This run uses the ASAP7 PDK with modified .lib files. The gates' delay, capacitance and power values were changed, so the results differ from those of the original ASAP7. The other PDK files (.lef, .gds, wire RC) are unchanged.

### src/rtl/cd_dict_engine.sv
// Dictionary compression engine: maps symbols to indices with a one-entry-per-cycle scan.
// Optional macro CD_DICT_REPLACE_EN: a full-dictionary miss overwrites entries round-robin.
module cd_dict_engine #(
    parameter int DATA_W = 8,
    parameter int DEPTH  = 16,
    localparam int IDX_W = $clog2(DEPTH)
) (
    input  logic              clk,
    input  logic              reset,
    input  logic [1:0]        command,
    input  logic [DATA_W-1:0] data_in,
    input  logic [IDX_W-1:0]  compressed_in,
    output logic [IDX_W-1:0]  compressed_out,
    output logic [DATA_W-1:0] decompressed_out,
    output logic [1:0]        response,
    output logic              busy
);

    typedef enum logic {IDLE, SEARCH} state_t;

    localparam logic [1:0] CMD_COMPRESS   = 2'b01;
    localparam logic [1:0] CMD_DECOMPRESS = 2'b10;
    localparam logic [1:0] CMD_CLEAR      = 2'b11;

    localparam logic [1:0] RSP_NONE = 2'b00;
    localparam logic [1:0] RSP_COMP = 2'b01;
    localparam logic [1:0] RSP_DECO = 2'b10;
    localparam logic [1:0] RSP_ERR  = 2'b11;

    localparam logic [IDX_W:0] FULL = (IDX_W+1)'(DEPTH);
    localparam logic [IDX_W:0] ONE  = (IDX_W+1)'(1);

    logic [DATA_W-1:0] dict [DEPTH];
    state_t            state;
    logic [IDX_W:0]    count;
    logic [IDX_W:0]    scan_ptr;
    logic [DATA_W-1:0] data_q;
`ifdef CD_DICT_REPLACE_EN
    logic [IDX_W-1:0]  repl_ptr;
`endif

    // Dictionary contents survive reset; clearing count alone invalidates every entry.
    always_ff @(posedge clk) begin
        if (reset) begin
            state            <= IDLE;
            count            <= '0;
            scan_ptr         <= '0;
            compressed_out   <= '0;
            decompressed_out <= '0;
            response         <= RSP_NONE;
            busy             <= 1'b0;
`ifdef CD_DICT_REPLACE_EN
            repl_ptr         <= '0;
`endif
        end else begin
            response <= RSP_NONE;
            case (state)
                IDLE: begin
                    case (command)
                        CMD_COMPRESS: begin
                            data_q   <= data_in;
                            scan_ptr <= '0;
                            state    <= SEARCH;
                            busy     <= 1'b1;
                        end
                        CMD_DECOMPRESS: begin
                            if ({1'b0, compressed_in} < count) begin
                                decompressed_out <= dict[compressed_in];
                                response         <= RSP_DECO;
                            end else begin
                                response <= RSP_ERR;
                            end
                        end
                        CMD_CLEAR: begin
                            count <= '0;
`ifdef CD_DICT_REPLACE_EN
                            repl_ptr <= '0;
`endif
                        end
                        default: ;
                    endcase
                end
                SEARCH: begin
                    if (scan_ptr < count) begin
                        if (dict[scan_ptr[IDX_W-1:0]] == data_q) begin
                            compressed_out <= scan_ptr[IDX_W-1:0];
                            response       <= RSP_COMP;
                            state          <= IDLE;
                            busy           <= 1'b0;
                        end else begin
                            scan_ptr <= scan_ptr + ONE;
                        end
                    end else if (count != FULL) begin
                        // Miss with room left: append at the first free slot.
                        dict[count[IDX_W-1:0]] <= data_q;
                        compressed_out         <= count[IDX_W-1:0];
                        count                  <= count + ONE;
                        response               <= RSP_COMP;
                        state                  <= IDLE;
                        busy                   <= 1'b0;
                    end else begin
`ifdef CD_DICT_REPLACE_EN
                        dict[repl_ptr] <= data_q;
                        compressed_out <= repl_ptr;
                        repl_ptr       <= repl_ptr + 1'b1;
                        response       <= RSP_COMP;
`else
                        response <= RSP_ERR;
`endif
                        state <= IDLE;
                        busy  <= 1'b0;
                    end
                end
            endcase
        end
    end

endmodule

### config.mk
export PLATFORM = asap7
export DESIGN_NAME = cd_dict_engine
export DESIGN_NICKNAME = d
export VERILOG_FILES = /design/src/rtl/cd_dict_engine.sv
export SDC_FILE = /design/constraint.sdc
export NUM_CORES = 1
export LEC_CHECK = 0
export ABC_AREA = 1
export BC_NLDM_LIB_FILES = /design/modified/asap7sc7p5t_AO_RVT_FF_nldm_211120.lib /design/modified/asap7sc7p5t_INVBUF_RVT_FF_nldm_220122.lib /design/modified/asap7sc7p5t_OA_RVT_FF_nldm_211120.lib /design/modified/asap7sc7p5t_SIMPLE_RVT_FF_nldm_211120.lib /design/modified/asap7sc7p5t_SEQ_RVT_FF_nldm_220123.lib
export BUFFER_PORTS_ARGS = -buffer_cell BUFx4_ASAP7_75t_R
export CAP_MARGIN = 20
export CORE_MARGIN = 3
export CORE_UTILIZATION = 35
export CORNER = BC
export DETAILED_ROUTE_END_ITERATION = 8
export PLACE_DENSITY = 0.55
export SLEW_MARGIN = 20
export SYNTH_ARGS = -nofsm -noshare
export SYNTH_HDL_FRONTEND = slang
export SYNTH_SLANG_ARGS = --single-unit
### constraint.sdc
# times in ps, capacitances in fF
create_clock -name clk -period 250 [get_ports clk]
set_input_delay 37.5 -clock clk [delete_from_list [all_inputs] [get_ports clk]]
set_output_delay 37.5 -clock clk [all_outputs]
set_load 1 [all_outputs]
### asap7_excerpts/config.mk
# Excerpt of asap7/config.mk
# A value set with ?= is a default, which the design's own settings replace.
export DONT_USE_CELLS          = *x1p*_ASAP7* *xp*_ASAP7*
export DONT_USE_CELLS          += SDF* ICG*
export MIN_ROUTING_LAYER       ?= M2
export MIN_CLK_ROUTING_LAYER   ?= M4
export MAX_ROUTING_LAYER       ?= M7
### asap7_excerpts/tech.lef
# Excerpt of asap7/lef/asap7_tech_1x_201209.lef
LAYER M2
  TYPE ROUTING ;
  DIRECTION HORIZONTAL ;
  WIDTH 0.018 ;
  PITCH 0.045 0.036 ;
END M2
LAYER M3
  TYPE ROUTING ;
  DIRECTION VERTICAL ;
  PITCH 0.036 ;
  WIDTH 0.018 ;
END M3
LAYER M4
  TYPE ROUTING ;
  DIRECTION HORIZONTAL ;
  PITCH 0.048 ;
  WIDTH 0.024 ;
END M4
LAYER M5
  TYPE ROUTING ;
  DIRECTION VERTICAL ;
  PITCH 0.048 ;
  WIDTH 0.024 ;
END M5
LAYER M6
  TYPE ROUTING ;
  DIRECTION HORIZONTAL ;
  PITCH 0.064 ;
  WIDTH 0.032 ;
END M6
LAYER M7
  TYPE ROUTING ;
  DIRECTION VERTICAL ;
  PITCH 0.064 ;
  WIDTH 0.032 ;
  TYPE ROUTING ;
  DIRECTION VERTICAL ;
END M7
# Excerpt of asap7/lef/asap7sc7p5t_28_R_1x_220121a.lef
SITE asap7sc7p5t
  CLASS CORE ;
  SIZE 0.054 BY 0.270 ;
END asap7sc7p5t
### asap7_excerpts/setRC.tcl
# Excerpt of asap7/setRC.tcl
# kohm/um and fF/um, for estimates until the routed wires are extracted.
set_layer_rc -layer M2 -resistance 4.62311E-02 -capacitance 1.84542E-01
set_layer_rc -layer M3 -resistance 3.63251E-02 -capacitance 1.53955E-01
set_layer_rc -layer M4 -resistance 2.03083E-02 -capacitance 1.89434E-01
set_layer_rc -layer M5 -resistance 1.93005E-02 -capacitance 1.71593E-01
set_layer_rc -layer M6 -resistance 1.18619E-02 -capacitance 1.76146E-01
set_layer_rc -layer M7 -resistance 1.25311E-02 -capacitance 1.47030E-01
set_wire_rc -signal -resistance 3.23151E-02 -capacitance 1.73323E-01
set_wire_rc -clock -resistance 5.13971E-02 -capacitance 1.44549E-01
### asap7_excerpts/modified/cells.lib
/* modified .lib: these are not the original PDK's values */
/* Excerpt of the modified library that the flow read. It holds, for a selection of cell families,
   the type with the most instances after synthesis (run 1). It also covers part of the worst setup
   path after synthesis (run 1). Delay tables are given for some arcs of that path, cut to the rows
   and columns near its slews and loads. The other tables are samples, cut to their first index
   points. Units and nominal conditions, the same in each file, are given once. Everything else is
   left out. */
/* /design/modified/asap7sc7p5t_AO_RVT_FF_nldm_211120.lib (modified) */
library (asap7sc7p5t_AO_RVT_FF_nldm_211120) {
  delay_model : table_lookup;
  capacitive_load_unit (1,ff);
  leakage_power_unit : "1pW";
  time_unit : "1ps";
  voltage_unit : "1V";
  nom_voltage : 0.77;
  lu_table_template (delay_template_7x7_x1) {
    variable_1 : input_net_transition;
    variable_2 : total_output_net_capacitance;
  }
  power_lut_template (power_template_7x7_x1) {
    variable_1 : input_transition_time;
    variable_2 : total_output_net_capacitance;
  }
  cell (AO21x1_ASAP7_75t_R) {
    area : 0.08748;
    leakage_power () {
      value : 124.663;
    }
    pin (Y) {
      direction : output;
      function : "(A1 * A2) + (B)";
      timing () {
        related_pin : "A1";
        timing_sense : positive_unate;
        timing_type : combinational;
        cell_rise (delay_template_7x7_x1) {
          index_1 ("5, 10, 20");
          index_2 ("0.72, 1.44");
          values ( \
            "7.50636, 8.89112", \
            "8.04084, 9.42786", \
            "8.92576, 10.3382" \
          );
        }
      }
      internal_power () {
        related_pin : "B";
        when : "(!A1 * !A2)";
        rise_power (power_template_7x7_x1) {
          index_1 ("5, 10, 20");
          index_2 ("0.72, 1.44, 2.88");
          values ( \
            "0.0734922, 0.0769496, 0.0799479", \
            "0.0699634, 0.0728084, 0.0759118", \
            "0.0678972, 0.0704761, 0.0737535" \
          );
        }
      }
    }
    pin (A1) {
      direction : input;
      capacitance : 0.582808;
      rise_capacitance : 0.582808;
      fall_capacitance : 0.574901;
    }
    pin (A2) {
      direction : input;
      capacitance : 0.596123;
      rise_capacitance : 0.596123;
      fall_capacitance : 0.595961;
    }
    pin (B) {
      direction : input;
      capacitance : 0.596395;
      rise_capacitance : 0.589209;
      fall_capacitance : 0.596395;
    }
  }
}
/* /design/modified/asap7sc7p5t_INVBUF_RVT_FF_nldm_220122.lib (modified) */
library (asap7sc7p5t_INVBUF_RVT_FF_nldm_211120) {
  lu_table_template (delay_template_7x7_x1) {
    variable_1 : input_net_transition;
    variable_2 : total_output_net_capacitance;
  }
  cell (BUFx2_ASAP7_75t_R) {
    area : 0.0729;
    leakage_power () {
      value : 73.9318;
    }
    pin (Y) {
      direction : output;
      function : "A";
    }
    pin (A) {
      direction : input;
      capacitance : 0.392389;
      rise_capacitance : 0.392389;
      fall_capacitance : 0.39216;
    }
  }
  cell (BUFx6f_ASAP7_75t_R) {
    area : 0.1458;
    pin (Y) {
      direction : output;
      function : "A";
      timing () {
        related_pin : "A";
        timing_sense : positive_unate;
        timing_type : combinational;
        cell_rise (delay_template_7x7_x1) {
          index_1 ("5, 10");
          index_2 ("5.76, 11.52");
          values ( \
            "10.4314, 12.8108", \
            "11.7007, 14.0594" \
          );
        }
      }
    }
    pin (A) {
      direction : input;
      capacitance : 0.906549;
      rise_capacitance : 0.906549;
      fall_capacitance : 0.904142;
    }
  }
  cell (INVx1_ASAP7_75t_R) {
    area : 0.04374;
    leakage_power () {
      value : 38.4871;
    }
    pin (Y) {
      direction : output;
      function : "!A";
    }
    pin (A) {
      direction : input;
      capacitance : 0.683716;
      rise_capacitance : 0.683678;
      fall_capacitance : 0.683716;
    }
  }
  cell (INVx4_ASAP7_75t_R) {
    area : 0.08748;
    pin (Y) {
      direction : output;
      function : "!A";
      timing () {
        related_pin : "A";
        timing_sense : negative_unate;
        timing_type : combinational;
        cell_fall (delay_template_7x7_x1) {
          index_1 ("5, 10");
          index_2 ("2.88, 5.76, 11.52");
          values ( \
            "4.20356, 5.80569, 8.89566", \
            "5.21937, 7.20417, 10.3872" \
          );
        }
      }
    }
    pin (A) {
      direction : input;
      capacitance : 2.5933;
      rise_capacitance : 2.5933;
      fall_capacitance : 2.58961;
    }
  }
}
/* /design/modified/asap7sc7p5t_OA_RVT_FF_nldm_211120.lib (modified) */
library (asap7sc7p5t_OA_RVT_FF_nldm_211120) {
  lu_table_template (delay_template_7x7_x1) {
    variable_1 : input_net_transition;
    variable_2 : total_output_net_capacitance;
  }
  cell (OA21x2_ASAP7_75t_R) {
    area : 0.10206;
    leakage_power () {
      value : 188.245;
    }
    pin (Y) {
      direction : output;
      function : "(A1 * B) + (A2 * B)";
      timing () {
        related_pin : "A1";
        timing_sense : positive_unate;
        timing_type : combinational;
        cell_rise (delay_template_7x7_x1) {
          index_1 ("5, 10, 20");
          index_2 ("1.44, 2.88, 5.76");
          values ( \
            "11.8351, 13.75, 17.03", \
            "12.941, 14.8563, 18.1338", \
            "15.0612, 16.9568, 20.2276" \
          );
        }
      }
    }
    pin (A1) {
      direction : input;
      capacitance : 0.550338;
      rise_capacitance : 0.543007;
      fall_capacitance : 0.550338;
    }
    pin (A2) {
      direction : input;
      capacitance : 0.577156;
      rise_capacitance : 0.577156;
      fall_capacitance : 0.577095;
    }
    pin (B) {
      direction : input;
      capacitance : 0.566326;
      rise_capacitance : 0.566326;
      fall_capacitance : 0.560034;
    }
  }
}
/* /design/modified/asap7sc7p5t_SIMPLE_RVT_FF_nldm_211120.lib (modified) */
library (asap7sc7p5t_SIMPLE_RVT_FF_nldm_250407) {
  lu_table_template (delay_template_7x7) {
    variable_1 : input_net_transition;
    variable_2 : total_output_net_capacitance;
  }
  power_lut_template (power_template_7x7) {
    variable_1 : input_transition_time;
    variable_2 : total_output_net_capacitance;
  }
  cell (AND3x1_ASAP7_75t_R) {
    area : 0.08748;
    cell_leakage_power : 90.92;
    leakage_power () {
      value : 90.92;
    }
    pin (Y) {
      direction : output;
      function : "(A * B * C)";
    }
    pin (A) {
      direction : input;
      capacitance : 0.496525;
      rise_capacitance : 0.495841;
      fall_capacitance : 0.496525;
    }
    pin (B) {
      direction : input;
      capacitance : 0.46546;
      rise_capacitance : 0.46546;
      fall_capacitance : 0.45697;
    }
    pin (C) {
      direction : input;
      capacitance : 0.490517;
      rise_capacitance : 0.490517;
      fall_capacitance : 0.481443;
    }
  }
  cell (AND4x1_ASAP7_75t_R) {
    area : 0.10206;
    pin (Y) {
      direction : output;
      function : "(A * B * C * D)";
      timing () {
        related_pin : "A";
        timing_sense : positive_unate;
        timing_type : combinational;
        cell_rise (delay_template_7x7) {
          index_1 ("10, 20");
          index_2 ("0.72, 1.44");
          values ( \
            "16.9612, 19.3838", \
            "19.1378, 21.5494" \
          );
        }
      }
    }
    pin (A) {
      direction : input;
      capacitance : 0.499768;
      rise_capacitance : 0.498855;
      fall_capacitance : 0.499768;
    }
    pin (B) {
      direction : input;
      capacitance : 0.466533;
      rise_capacitance : 0.466533;
      fall_capacitance : 0.45852;
    }
    pin (C) {
      direction : input;
      capacitance : 0.465204;
      rise_capacitance : 0.465204;
      fall_capacitance : 0.45648;
    }
    pin (D) {
      direction : input;
      capacitance : 0.478843;
      rise_capacitance : 0.478843;
      fall_capacitance : 0.469564;
    }
  }
  cell (NAND2x1_ASAP7_75t_R) {
    area : 0.08748;
    cell_leakage_power : 100.041;
    leakage_power () {
      value : 100.041;
    }
    pin (Y) {
      direction : output;
      function : "(!A) + (!B)";
      timing () {
        related_pin : "B";
        timing_sense : negative_unate;
        timing_type : combinational;
        cell_rise (delay_template_7x7) {
          index_1 ("5, 10");
          index_2 ("0.72, 1.44");
          values ( \
            "5.66895, 7.564", \
            "7.10152, 9.02391" \
          );
        }
      }
    }
    pin (A) {
      direction : input;
      capacitance : 0.852394;
      rise_capacitance : 0.852394;
      fall_capacitance : 0.825795;
    }
    pin (B) {
      direction : input;
      capacitance : 0.853634;
      rise_capacitance : 0.852363;
      fall_capacitance : 0.853634;
    }
  }
  cell (NOR2x1_ASAP7_75t_R) {
    area : 0.08748;
    cell_leakage_power : 55.0475;
    leakage_power () {
      value : 55.0475;
    }
    pin (Y) {
      direction : output;
      function : "(!A * !B)";
      internal_power () {
        related_pin : "B";
        rise_power (power_template_7x7) {
          index_1 ("5, 10, 20");
          index_2 ("0.72, 1.44");
          values ( \
            "0.641055, 0.65587", \
            "0.624583, 0.636869", \
            "0.621673, 0.627906" \
          );
        }
      }
    }
    pin (A) {
      direction : input;
      capacitance : 0.784397;
      rise_capacitance : 0.75798;
      fall_capacitance : 0.784397;
    }
    pin (B) {
      direction : input;
      capacitance : 0.795017;
      rise_capacitance : 0.795017;
      fall_capacitance : 0.793606;
    }
  }
  cell (NOR2x2_ASAP7_75t_R) {
    area : 0.1458;
    pin (Y) {
      direction : output;
      function : "(!A * !B)";
      timing () {
        related_pin : "B";
        timing_sense : negative_unate;
        timing_type : combinational;
        cell_rise (delay_template_7x7) {
          index_1 ("5, 10");
          index_2 ("1.44, 2.88, 5.76, 11.52, 23.04");
          values ( \
            "3.715, 4.9224, 7.24527, 11.8061, 20.8572", \
            "4.56301, 5.8435, 8.1765, 12.7525, 21.8215" \
          );
        }
      }
    }
    pin (A) {
      direction : input;
      capacitance : 1.51798;
      rise_capacitance : 1.46792;
      fall_capacitance : 1.51798;
    }
    pin (B) {
      direction : input;
      capacitance : 1.60314;
      rise_capacitance : 1.60314;
      fall_capacitance : 1.6001;
    }
  }
  cell (OR2x2_ASAP7_75t_R) {
    area : 0.08748;
    cell_leakage_power : 132.431;
    leakage_power () {
      value : 132.431;
    }
    pin (Y) {
      direction : output;
      function : "(A) + (B)";
      timing () {
        related_pin : "A";
        timing_sense : positive_unate;
        timing_type : combinational;
        cell_rise (delay_template_7x7) {
          index_1 ("5, 10, 20");
          index_2 ("1.44, 2.88, 5.76");
          values ( \
            "8.71306, 10.1498, 12.6826", \
            "9.66508, 11.0981, 13.6356", \
            "11.4594, 12.8924, 15.4231" \
          );
        }
      }
    }
    pin (A) {
      direction : input;
      capacitance : 0.442072;
      rise_capacitance : 0.432363;
      fall_capacitance : 0.442072;
    }
    pin (B) {
      direction : input;
      capacitance : 0.440472;
      rise_capacitance : 0.440472;
      fall_capacitance : 0.440033;
    }
  }
}
/* /design/modified/asap7sc7p5t_SEQ_RVT_FF_nldm_220123.lib (modified) */
library (asap7sc7p5t_SEQ_RVT_FF_nldm_220123) {
  lu_table_template (delay_template_7x7) {
    variable_1 : input_net_transition;
    variable_2 : total_output_net_capacitance;
  }
  power_lut_template (passive_power_template_7x1) {
    variable_1 : input_transition_time;
  }
  cell (DFFHQNx1_ASAP7_75t_R) {
    area : 0.2916;
    leakage_power () {
      value : 174.81;
    }
    pin (QN) {
      direction : output;
      function : "IQN";
      timing () {
        related_pin : "CLK";
        timing_sense : non_unate;
        timing_type : rising_edge;
        cell_fall (delay_template_7x7) {
          index_1 ("5, 10");
          index_2 ("0.72, 1.44, 2.88");
          values ( \
            "31.8988, 35.4311, 41.1498", \
            "33.4085, 36.9439, 42.664" \
          );
        }
      }
    }
    pin (CLK) {
      direction : input;
      capacitance : 0.50635;
      rise_capacitance : 0.501926;
      fall_capacitance : 0.50635;
      internal_power () {
        when : "(!D * !QN)";
        fall_power (passive_power_template_7x1) {
          index_1 ("5, 10, 20");
          values ( \
            "0.649645, 0.644401, 0.639734" \
          );
        }
      }
    }
    pin (D) {
      direction : input;
      capacitance : 0.602709;
      rise_capacitance : 0.602709;
      fall_capacitance : 0.600678;
    }
    ff (IQN,IQNN) {
      clocked_on : "CLK";
      next_state : "!D";
    }
  }
}
(results with the modified .lib)
Use of the excerpt's cells after synthesis (run 1)
Cells by type
  NOR2x1: number 192, total area 16.796 um^2
  AO21x1: number 170, total area 14.872 um^2
  DFFHQNx1: number 166, total area 48.406 um^2
  INVx1: number 130, total area 5.686 um^2
  NAND2x1: number 102, total area 8.923 um^2
  OA21x2: number 82, total area 8.369 um^2
  BUFx2: number 65, total area 4.738 um^2
  NOR2x2: number 19, total area 2.770 um^2
  AND3x1: number 10, total area 0.875 um^2
  BUFx6f: number 4, total area 0.583 um^2
  INVx4: number 4, total area 0.350 um^2
  OR2x2: number 2, total area 0.175 um^2
  AND4x1: number 1, total area 0.102 um^2
  other types (20): number 370, total area 46.248 um^2
  all cells: number 1317, total area 158.893 um^2

Cell delays on the worst setup path before layout (run 1)
OpenSTA, ideal clock, no wires.
Launch
  path kind: register -> register
  clock arrival at the launching flip-flop: 0.0 ps
Arc by arc
  DFFHQNx1: timing arc CLK to QN, edges rise to fall, input transition 0.0 ps, output load 0.90 fF, arc delay 31.3 ps, output arrival 31.3 ps
  BUFx6f: timing arc A to Y, edges fall to fall, input transition 13.9 ps, output load 6.12 fF, arc delay 13.2 ps, output arrival 44.5 ps
  INVx4: timing arc A to Y, edges fall to rise, input transition 7.1 ps, output load 5.78 fF, arc delay 7.0 ps, output arrival 51.6 ps
  NOR2x2: timing arc A to Y, edges rise to fall, input transition 9.7 ps, output load 2.35 fF, arc delay 5.8 ps, output arrival 57.4 ps
  INVx3: timing arc A to Y, edges fall to rise, input transition 6.6 ps, output load 7.34 fF, arc delay 9.4 ps, output arrival 66.8 ps
  NOR2x1: timing arc B to Y, edges rise to fall, input transition 15.0 ps, output load 1.34 fF, arc delay 6.1 ps, output arrival 72.8 ps
  NAND2x1: timing arc B to Y, edges fall to rise, input transition 8.4 ps, output load 0.49 fF, arc delay 6.0 ps, output arrival 78.9 ps
  AND3x2: timing arc C to Y, edges rise to rise, input transition 9.7 ps, output load 3.05 fF, arc delay 20.8 ps, output arrival 99.6 ps
  AND4x1: timing arc A to Y, edges rise to rise, input transition 13.0 ps, output load 0.91 fF, arc delay 18.3 ps, output arrival 117.9 ps
  BUFx6f: timing arc A to Y, edges rise to rise, input transition 9.8 ps, output load 6.69 fF, arc delay 12.0 ps, output arrival 129.9 ps
  INVx4: timing arc A to Y, edges rise to fall, input transition 8.2 ps, output load 4.30 fF, arc delay 5.8 ps, output arrival 135.7 ps
  BUFx12f: timing arc A to Y, edges fall to fall, input transition 6.9 ps, output load 11.44 fF, arc delay 11.8 ps, output arrival 147.5 ps
  NOR2x2: timing arc B to Y, edges fall to rise, input transition 7.5 ps, output load 6.59 fF, arc delay 8.4 ps, output arrival 155.9 ps
  NOR2x1: timing arc B to Y, edges rise to fall, input transition 16.1 ps, output load 1.60 fF, arc delay 6.7 ps, output arrival 162.5 ps
  NOR2x2: timing arc B to Y, edges fall to rise, input transition 8.0 ps, output load 0.60 fF, arc delay 3.5 ps, output arrival 166.0 ps
End of the path
  data arrival time: 166.0 ps
  data required time: 235.4 ps
  setup slack: 69.3 ps

(results with the modified .lib)
==> results of run 1 <==
power groups by stage:
stage	Combinational [W]	Clock (W)	Sequential, W
after floorplan	0.000599	0	0.00109
after global placement	0.000671	0	0.00113
after detailed placement	0.000674	0	0.00113
after CTS	0.000676	0.00112	0.00111
after global routing	0.000712	0.00114	0.00111
final	0.000675	0.00110	0.00111
cell families after synthesis:
family,after synthesis,share of synthesized area [%]
AO/OA/AOI/OAI,494,32.7
buffers and inverters,240,9.31
flip-flops,166,30.5
AND/OR/NAND/NOR,417,27.5
synth_stat cells (2+ instances only):
| cell | instances |
|---|---|
| AND2x2 | 3 |
| AND3x1 | 10 |
| AO21x1 | 170 |
| AO22x1 | 3 |
| AOI211x1 | 6 |
| AOI21x1 | 168 |
| AOI22x1 | 2 |
| BUFx2 | 65 |
| BUFx3 | 24 |
| BUFx4f | 5 |
| BUFx6f | 4 |
| DFFHQNx1 | 166 |
| INVx1 | 130 |
| INVx2 | 4 |
| INVx3 | 2 |
| INVx4 | 4 |
| NAND2x1 | 102 |
| NAND2x2 | 10 |
| NOR2x1 | 192 |
| NOR2x2 | 19 |
| NOR3x1 | 73 |
| OA211x2 | 2 |
| OA21x2 | 82 |
| OAI21x1 | 61 |
| OR2x2 | 2 |
metrics by stage:
| step | setup WS (ps) | instance area (um2) | std cells | hold WS, ps | power (W) |
|---|---|---|---|---|---|
| after floorplan | 69.3 | 159 | 1317 | 33.2 | 0.00169 |
| after global placement | 34.5 | 163 | 1452 | 34.2 | 0.00180 |
| after detailed placement | 34.5 | 163 | 1452 | 34.4 | 0.00180 |
| after CTS | 34.2 | 170 | 1484 | 2.25 | 0.00290 |
| after global routing | 14.8 | 170 | 1484 | 2.62 | 0.00297 |
| final | 16.8 | 170 | 1484 | 4.44 | 0.00289 |
final cells by class:
| class | instances | share of cell area [%] |
|---|---|---|
| clock buffers | 24 | 3.75 |
| inverters | 140 | 3.78 |
| flip-flops and latches | 166 | 28.5 |
| well taps | 156 | 2.68 |
| clock inverters | 8 | 0.352 |
| multi-input cells | 911 | 56.4 |
| repair buffers | 79 | 4.54 |
worst max-delay path by stage:
stage                              to  slack (ps)
finish              compressed_out[1]          17
CTS                 compressed_out[1]          34
global placement    compressed_out[0]          34
global route        compressed_out[1]          15
detailed placement  compressed_out[1]          35
floorplan                 dict[14][2]          69
state kept, by name, summed over array words and instances (netlist names), named ones only:
register          count
decompressed_out      8
dict                128
count                 5
state                 1
busy                  1
compressed_out        4
data_q                8
scan_ptr              5
response              2
routing by layer:
layer  global-route usage, %  wire, um  vias to the layer above
M1                         -         -                     4317
M2                      15.8      1740                     6333
M3                      12.9      1930                      547
M4                      1.31       282                       55
M5                      1.47        89                        0
M6                         0         0                        0
M7                         0         0                        -
==> impl_metrics.csv, run 1 <==
group,metric,value,unit
outcome,status,"finished clean",
sta,setup_viol,0,
worst_setup_path,critPathKind,"reg2reg",
worst_setup_path,cp_num_buf_inv,3,
worst_setup_path,cp_common_cell,"NOR2x1",
worst_setup_path,crit_required,281,ps
sta,finalHoldViolCount,0,
worst_setup_path,r2r_end,"compressed_out[1]",
final_layout,nets,1331,
clock_network,h-tree-depth,4,
worst_setup_path,worstPathCellList,"BUFx6f, NAND2x1, AOI21x1, NAND2x1, INVx1, NOR2x1, NOR3x1, NOR2x1, OR2x2, NOR2x1, AOI21x1, NOR3x2, INVx2, NOR2x1, NOR2x1",
worst_setup_path,startpoint_type,"register",
route,viasPerCell,7.58,
sta,slew_viol_final,0,
synthesis,synth_top_area_share,30.5,%
synthesis,syn_area_per_cell,0.121,um2
synthesis,synth_area,159,um2
worst_setup_path,critPathCaptureType,"register",
floorplanning,num_rows,78,
route,wl_per_cell,2.73,um
floorplanning,core_area,448,um2
synthesis,ys.flop_type,"DFFHQNx1",
run,cap_viol_max_count,0,
sta,fin_tns_setup,0,ps
worst_setup_path,crit_cells,15,
route,dr.pass1.iters,4,
clock_network,cts_buffer_depth,2,
worst_setup_path,cp_max_fo,46,
clock_network,cts_sinks,166,
grt,grt_remaining_overflow,0,
route,drtIter0Drc,182,
synthesis,synthCells,1317,
power_and_ir_drop,total_leakage_power,129,nW
power_and_ir_drop,seqPwrFrac,38.4,%
worst_setup_path,rrSetupSlack,17,ps
synthesis,yosysTopAreaCell,"DFFHQNx1",
sta,worstMarginPinSlew,113,ps
synthesis,synth_area_leaders,"DFFHQNx1 30%, AOI21x1 12%, NOR2x1 11%, AO21x1 9.4%, NOR3x1 7.4%",
route,drcViolationCount,0,
floorplanning,dieArea,746,um2
clock_network,clk_pin_slew,9,ps
final_layout,final_common_cell,"NOR2x1",
floorplanning,die_h,27.3,um
final_layout,diodes,0,
hold_path,whs_endpoint,"data_q[2]",
final_layout,syn_to_final_growth,6.83,%
synthesis,ys_warn_count,1,
placed_design,port_buffers,30,
sta,fin_crit,233,ps
synthesis,syn-num-nets,1333,
route,antenna_left,0,
floorplanning,die_x,27.3,um
final_layout,fillers,2158,
worst_setup_path,reg2reg_depth,15,
synthesis,synth_cell_type_count,33,
worst_setup_path,crit_slowest_cell,"DFFHQNx2",
clock_network,root_buffer,"BUFx8",
floorplanning,start_util,35.5,%
hold_path,min_from,"data_in[2]",
power_and_ir_drop,peakVddDrop,6.97,mV
sta,max_freq,4.29,GHz
worst_setup_path,arrival,264,ps
worst_setup_path,critPathTopFamily,"simple AND/OR/NAND/NOR gates",
final_layout,final_util,37.9,%
floorplanning,io_pins,31,
synthesis,async_reset_ff_share,0,%
placed_design,dp_hpwl,2860,um
synthesis,yosysSeqAreaShare,30.5,%
grt,grt_use_total,6.50,%
worst_setup_path,max_stage_delay,48,ps
final_layout,regArea,48.4,um2
clock_network,insertion_delay,43,ps
hold_path,hold_path.class,"in2reg",
power_and_ir_drop,switchingPower,0.000930,W
final_layout,drive_gt1_share,18.3,%
clock_network,cts_tree,"done",
final_layout,multiInputGateArea,95.7,um2
synthesis,ys_seq_elements,166,
grt,grt_pass1_vias,9914,
sta,maxSlewHeadroom,64.6,%
clock_network,cts_resized,0,
power_and_ir_drop,pwr-share-comb,23.4,%
power_and_ir_drop,pwr-share-clk,38.2,%
placed_design,place.gp.congestion,0.569,
route,wl,4050,um
route,vias,11300,
grt,grt_pass1_wl,5960,um
power_and_ir_drop,p_sw_share,32.2,%
power_and_ir_drop,p_int,0.00196,W
clock_network,cts_setup_buffers,0,
clock_network,numCtsBuffers,17,
grt,grt_max_degree,54,
power_and_ir_drop,powerDensity,17000,nW/um2
sta,period_share,93.3,%
hold_path,holdPathStages,2,
sta,fin_skew,4.27,ps
final_layout,final_cell_mix,"192 x NOR2x1, 170 x AO21x1, 168 x AOI21x1, 164 x DFFHQNx1, 130 x INVx1",
clock_network,holdBufCountCts,0,
sta,grt_setup_unrepaired,"no",
(Power assumes the default switching activity.)
==> run 2: changes to the inputs <==
Settings changed: ABC_AREA 1 to not set.
(results with the modified .lib)
==> run 2 against run 1 <==
  * Count of clock-buffer cells in the layout fell by 3
  * Flip-flop and latch count unchanged
  * Final area down 9.8%
  * First-iteration DRC count grew 55%
  * Register-to-register slack hardly changed
  * Sequential share of layout area rose by 3.1 points
  * Hold slack worse by 0.23 ps
  * Critical path type unchanged
  * Synthesized cell count decreased by 6.7%
  * Critical path depth is 3 lower
  * Total power fell by 26%
  * Die area fell by 7.6%
==> impl_metrics.csv, run 2 <==
group,metric,value,unit
floorplanning,die_h,26.2,um
power_and_ir_drop,seqPwrFrac,45.2,%
synthesis,ys_warn_count,1,
synthesis,synth_area_leaders,"DFFHQNx1 34%, NAND2x1 11%, OA211x2 10%, OA21x2 7.8%, AO21x1 7.0%",
synthesis,ys_seq_elements,166,
floorplanning,die_x,26.2,um
sta,hold_slack,4.22,ps
clock_network,cts_buffer_depth,2,
clock_network,cts_sinks,166,
grt,grt_pass1_vias,9439,
final_layout,syn_to_final_growth,6.72,%
final_layout,regArea,48.4,um2
route,drtIter0Drc,283,
power_and_ir_drop,powerDensity,14000,nW/um2
placed_design,numPlacedInstances,1356,
worst_setup_path,startpoint_type,"register",
clock_network,insertion_delay,47,ps
sta,grt_setup_unrepaired,"no",
route,wl_m4,298,um
route,dr.pass1.iters,4,
final_layout,diodes,0,
floorplanning,num_rows,74,
power_and_ir_drop,p_sw_share,28.2,%
placed_design,place.gp.congestion,0.573,
route,vias,11000,
final_layout,largest_reg_flops,128,
synthesis,syn-num-nets,1245,
clock_network,numCtsBuffers,17,
sta,period_share,92.8,%
sta,fin_skew,3.72,ps
grt,grt_pass1_wl,5460,um
worst_setup_path,arrival,270,ps
final_layout,nets,1243,
route,wl,3710,um
hold_path,hold_path.class,"in2reg",
synthesis,syn_area_per_cell,0.117,um2
worst_setup_path,cp_max_fo,20,
route,wl_per_cell,2.67,um
worst_setup_path,critPathKind,"reg2reg",
clock_network,clk_pin_slew,11,ps
route,viasPerCell,7.92,
route,highest_layer,"M5",
synthesis,ys.flop_type,"DFFHQNx1",
worst_setup_path,critPathCaptureType,"register",
final_layout,final_cells,1388,
sta,worstMarginPinSlew,93.8,ps
final_layout,reg_top3,"dict x128, data_q x8, decompressed_out x8",
route,drcViolationCount,0,
placed_design,port_buffers,30,
worst_setup_path,worstPathCellList,"BUFx6f, BUFx6f, NAND2x1, OA211x2, AO21x1, OR4x1, NAND3x1, AND4x2, AOI21x1, BUFx3, NAND2x2, AO21x1",
sta,slew_viol_final,0,
sta,fin_tns_setup,0,ps
run,cap_viol_max_count,0,
final_layout,fillers,2052,
power_and_ir_drop,peakVddDrop,4.43,mV
synthesis,synth_area,143,um2
final_layout,multiInputGateArea,80.2,um2
power_and_ir_drop,total_leakage_power,146,nW
clock_network,cts_resized,0,
synthesis,yosysTopAreaCell,"DFFHQNx1",
clock_network,holdBufCountCts,0,
synthesis,async_reset_ff_share,0,%
sta,setup_viol,0,
power_and_ir_drop,pwr-share-comb,16.0,%
final_layout,fin_area,153,um2
placed_design,dp_hpwl,2600,um
synthesis,synthCells,1229,
outcome,status,"finished clean",
power_and_ir_drop,p_int,0.00153,W
route,wl_m3,1800,um
route,drt-m2-wl,1570,um
sta,fin_crit,232,ps
clock_network,cts_setup_buffers,0,
sta,maxSlewHeadroom,70.7,%
route,antenna_left,0,
final_layout,final_cell_mix,"183 x NAND2x1, 165 x DFFHQNx1, 144 x INVx1, 129 x OA211x2, 115 x AO21x1",
final_layout,final_common_cell,"NAND2x1",
floorplanning,start_util,35.6,%
power_and_ir_drop,p_total,0.00214,W
worst_setup_path,max_stage_delay,47,ps
grt,grt_max_degree,39,
power_and_ir_drop,pwr-share-clk,38.8,%
clock_network,cts_tree,"done",
grt,grt_use_total,6.25,%
floorplanning,dieArea,689,um2
worst_setup_path,crit_slowest_cell,"DFFHQNx2",
final_layout,drive_gt1_share,31.9,%
sta,max_freq,4.31,GHz
final_layout,top_register,"dict",
synthesis,yosysSeqAreaShare,33.7,%
synthesis,yosysMostFrequentCell,"NAND2x1",
grt,grt_remaining_overflow,0,
power_and_ir_drop,switchingPower,0.000603,W
floorplanning,io_pins,31,
sta,finalHoldViolCount,0,
floorplanning,core_area,404,um2
worst_setup_path,crit_required,288,ps
synthesis,synth_cell_type_count,37,
synthesis,synth_top_area_share,33.7,%
clock_network,root_buffer,"BUFx4",
placed_design,dpl-instance-area,148,um2
clock_network,h-tree-depth,4,
synthesis,synth_common_cells,"183 x NAND2x1, 166 x DFFHQNx1, 144 x INVx1",
## run 2: cell types whose count changed in the layout (fill, tap and decap cells not counted), sizes merged, moves of 13 or more
cell,previous run,this run
NOR3,74,1
AND2,3,16
OA21,82,110
NAND2,112,184
OA211,2,129
AND3,11,65
OAI21,61,11
NOR2,211,29
AOI21,168,37
AO21,170,115
OR3,1,48
## run 2: routing by layer
layer / track usage [%] / vias up
M1: - / 4219
M2: 15.2 / 6195
M3: 12.4 / 545
M4: 1.62 / 31
M5: 0.942 / 0
M6: 0 / 0
M7: 0 / -
## run 2: power groups by stage
stage                     sequential [W]  combinational, W  clock [W]
after floorplan                 0.000988          0.000290          0
after global placement          0.000993          0.000341          0
after detailed placement        0.000993          0.000341          0
after CTS                       0.000967          0.000342   0.000836
after global routing            0.000967          0.000359   0.000868
final                           0.000966          0.000342   0.000829
## run 2: kinds of logic after synthesis
kind of cell | after synthesis | synth area share, %
xor+xnor | 4 | 0.467
fa+ha+maj | 3 | 0.274
buf+inv | 252 | 10.4
simple gates | 386 | 24.3
compound gates | 418 | 30.9
flops | 166 | 33.7
## run 2: metrics by stage
stage               setup slack (ps)  utilization [%]
global route                    13.5             37.9
CTS                             22.3             37.9
global placement                20.8             36.7
floorplan                       42.8                -
finish                          17.9             37.9
detailed placement              18.8             36.7
## run 2: worst max-delay path: cells and delay by family (launching register included)
family	cells	cell delay (ps)
AO/OA/AOI/OAI	4	54
buffers and inverters	3	49
flip-flops	1	47
AND/OR/NAND/NOR	5	64
## run 2: final cells by class
| type | count | area share (%) |
|---|---|---|
| Multi-Input combinational cell | 811 | 52.4 |
| Sequential cell | 166 | 31.6 |
| Clock buffer | 21 | 2.58 |
| Clock inverter | 11 | 0.733 |
| Timing Repair Buffer | 86 | 5.73 |
| Inverter | 145 | 4.15 |
| Tap cell | 148 | 2.82 |
## run 2: worst paths after layout
check / start / end / slack [ps] / depth (start not counted)
setup reg to reg: register / register / 18 / 12
setup / recovery: register / register / 18 / 12
hold reg to reg: dict[15][2] / dict[15][2] / 32 / 1
hold / removal: reset / busy / 4 / 2
==> run 3: changes to the inputs <==
Settings changed: CORE_UTILIZATION 35 to 50, PLACE_DENSITY 0.55 to 0.71.
(results with the modified .lib)
==> run 3 against run 2 <==
  * Final cell count shrank 2.3%
  * Critical path depth shrank 1
  * Clock skew grew 1.9 ps
==> impl_metrics.csv, run 3 (synthesized netlist as in run 2, its figures left out) <==
group,metric,value,unit
sta,fin_tns_setup,0,ps
route,drcViolationCount,0,
clock_network,holdBufCountCts,0,
sta,slew_viol_final,0,
clock_network,cts_setup_buffers,0,
grt,grt_use_total,7.63,%
final_layout,largest_reg_flops,128,
clock_network,cts_resized,0,
grt,grt_max_degree,55,
grt,grt_remaining_overflow,0,
run,cap_viol_max_count,0,
placed_design,place.gp.congestion,0.597,
worst_setup_path,cp_common_cell,"OA211x2",
route,drtIter0Drc,269,
clock_network,root_buffer,"BUFx4",
clock_network,clk_pin_slew,13,ps
final_layout,final_cell_mix,"183 x NAND2x1, 165 x DFFHQNx1, 144 x INVx1, 129 x OA211x2, 115 x AO21x1",
floorplanning,dieArea,526,um2
worst_setup_path,critPathKind,"reg2reg",
worst_setup_path,max_stage_delay,40,ps
grt,grt_pass1_vias,9519,
final_layout,syn_to_final_growth,5.71,%
sta,maxSlewHeadroom,68.5,%
route,wl_per_cell,2.54,um
route,dr.pass1.iters,6,
worst_setup_path,cp_max_fo,42,
power_and_ir_drop,peakVddDrop,5.17,mV
power_and_ir_drop,powerDensity,14000,nW/um2
worst_setup_path,critPathCaptureType,"register",
route,vias,10900,
clock_network,cts_buffer_depth,2,
placed_design,dp_hpwl,2470,um
final_layout,final_common_cell,"NAND2x1",
grt,grt_pass1_wl,5200,um
final_layout,nets,1237,
clock_network,cts_tree,"done",
clock_network,h-tree-depth,4,
worst_setup_path,startpoint_type,"register",
sta,worstMarginPinSlew,101,ps
final_layout,drive_gt1_share,31.6,%
worst_setup_path,worstPathCellList,"BUFx6f, BUFx3, NAND2x1, OA211x2, OR5x1, AND4x1, NAND3x1, AND4x2, AOI21x1, OA211x2, AO21x1",
worst_setup_path,crit_required,291,ps
sta,finalHoldViolCount,0,
sta,fin_skew,5.61,ps
floorplanning,die_x,22.9,um
floorplanning,io_pins,31,
route,viasPerCell,8.06,
outcome,status,"finished clean",
hold_path,hold_path.class,"in2reg",
clock_network,cts_sinks,166,
worst_setup_path,crit_slowest_cell,"DFFHQNx1",
floorplanning,core_area,278,um2
floorplanning,num_rows,61,
floorplanning,start_util,51.5,%
sta,fin_crit,249,ps
final_layout,diodes,0,
sta,grt_setup_unrepaired,"no",
worst_setup_path,arrival,290,ps
power_and_ir_drop,total_leakage_power,145,nW
floorplanning,die_h,22.9,um
route,wl,3440,um
sta,max_freq,4.02,GHz
final_layout,top_register,"dict",
sta,setup_viol,0,
final_layout,final_util,54.5,%
placed_design,port_buffers,30,
route,antenna_left,0,
sta,period_share,99.6,%
final_layout,reg_top3,"dict x128, data_q x8, decompressed_out x8",
clock_network,numCtsBuffers,17,
clock_network,insertion_delay,47,ps
-- run 3: cell count changes in the layout (fill, tap and decap cells not counted) --
cell	before	now
BUFx6f	14	9
BUFx5	3	0
INVx2	3	5
INVx5	2	4
BUFx3	42	41
CKINVDCx5p33	1	2
INVx3	3	2
INVx4	3	2
-- run 3: worst paths after layout --
check	cells past startpoint	to	start	slack, ps
setup / recovery	11	register	register	1
hold / removal	2	busy	reset	2
setup reg to reg	11	register	register	1
hold reg to reg	1	dict[4][0]	dict[4][0]	32
-- run 3: metrics by stage --
step	hold WS (ps)	setup WS [ps]	total power (W)	cell area (um2)	instances
3_3_place_gp	31.8	15.0	0.00133	146	1324
6_report	1.93	0.996	0.00212	152	1356
4_1_cts	1.03	11.2	0.00212	152	1356
5_1_grt	0.380	3.73	0.00216	152	1356
2_1_floorplan	31.0	42.8	0.00128	143	1229
3_5_place_dp	32.1	13.4	0.00133	146	1324
-- run 3: worst max-delay path: cells and delay by family, from the launching register on --
| kind | cells | cell delay, ps |
|---|---|---|
| AND/OR/NAND/NOR | 5 | 69 |
| AO/OA/AOI/OAI | 4 | 76 |
| buffers and inverters | 2 | 40 |
| flip-flops | 1 | 40 |
-- run 3: layout make-up --
type	count	area, um2
sequential	166	48.4
fill	1542	127
timing repair buffer	80	7.96
inverter	145	6.36
tap	122	3.56
multi-input combinational	811	80.2
clock inverter	14	1.60
clock buffer	18	3.60
-- run 3: routing by layer --
layer  global-route usage, %  vias up  wire length, um
M7                         0        -                0
M6                         0        0                0
M5                      1.06        2               37
M4                      2.56       27              415
M3                      15.7      706             1700
M2                      17.5     5994             1290
M1                         -     4207                -
-- run 3: power breakdown --
part | internal [W] | switching, W
Sequential | 0.000940 | 0.0000286
Clock | 0.000404 | 0.000411
Combinational | 0.000158 | 0.000179
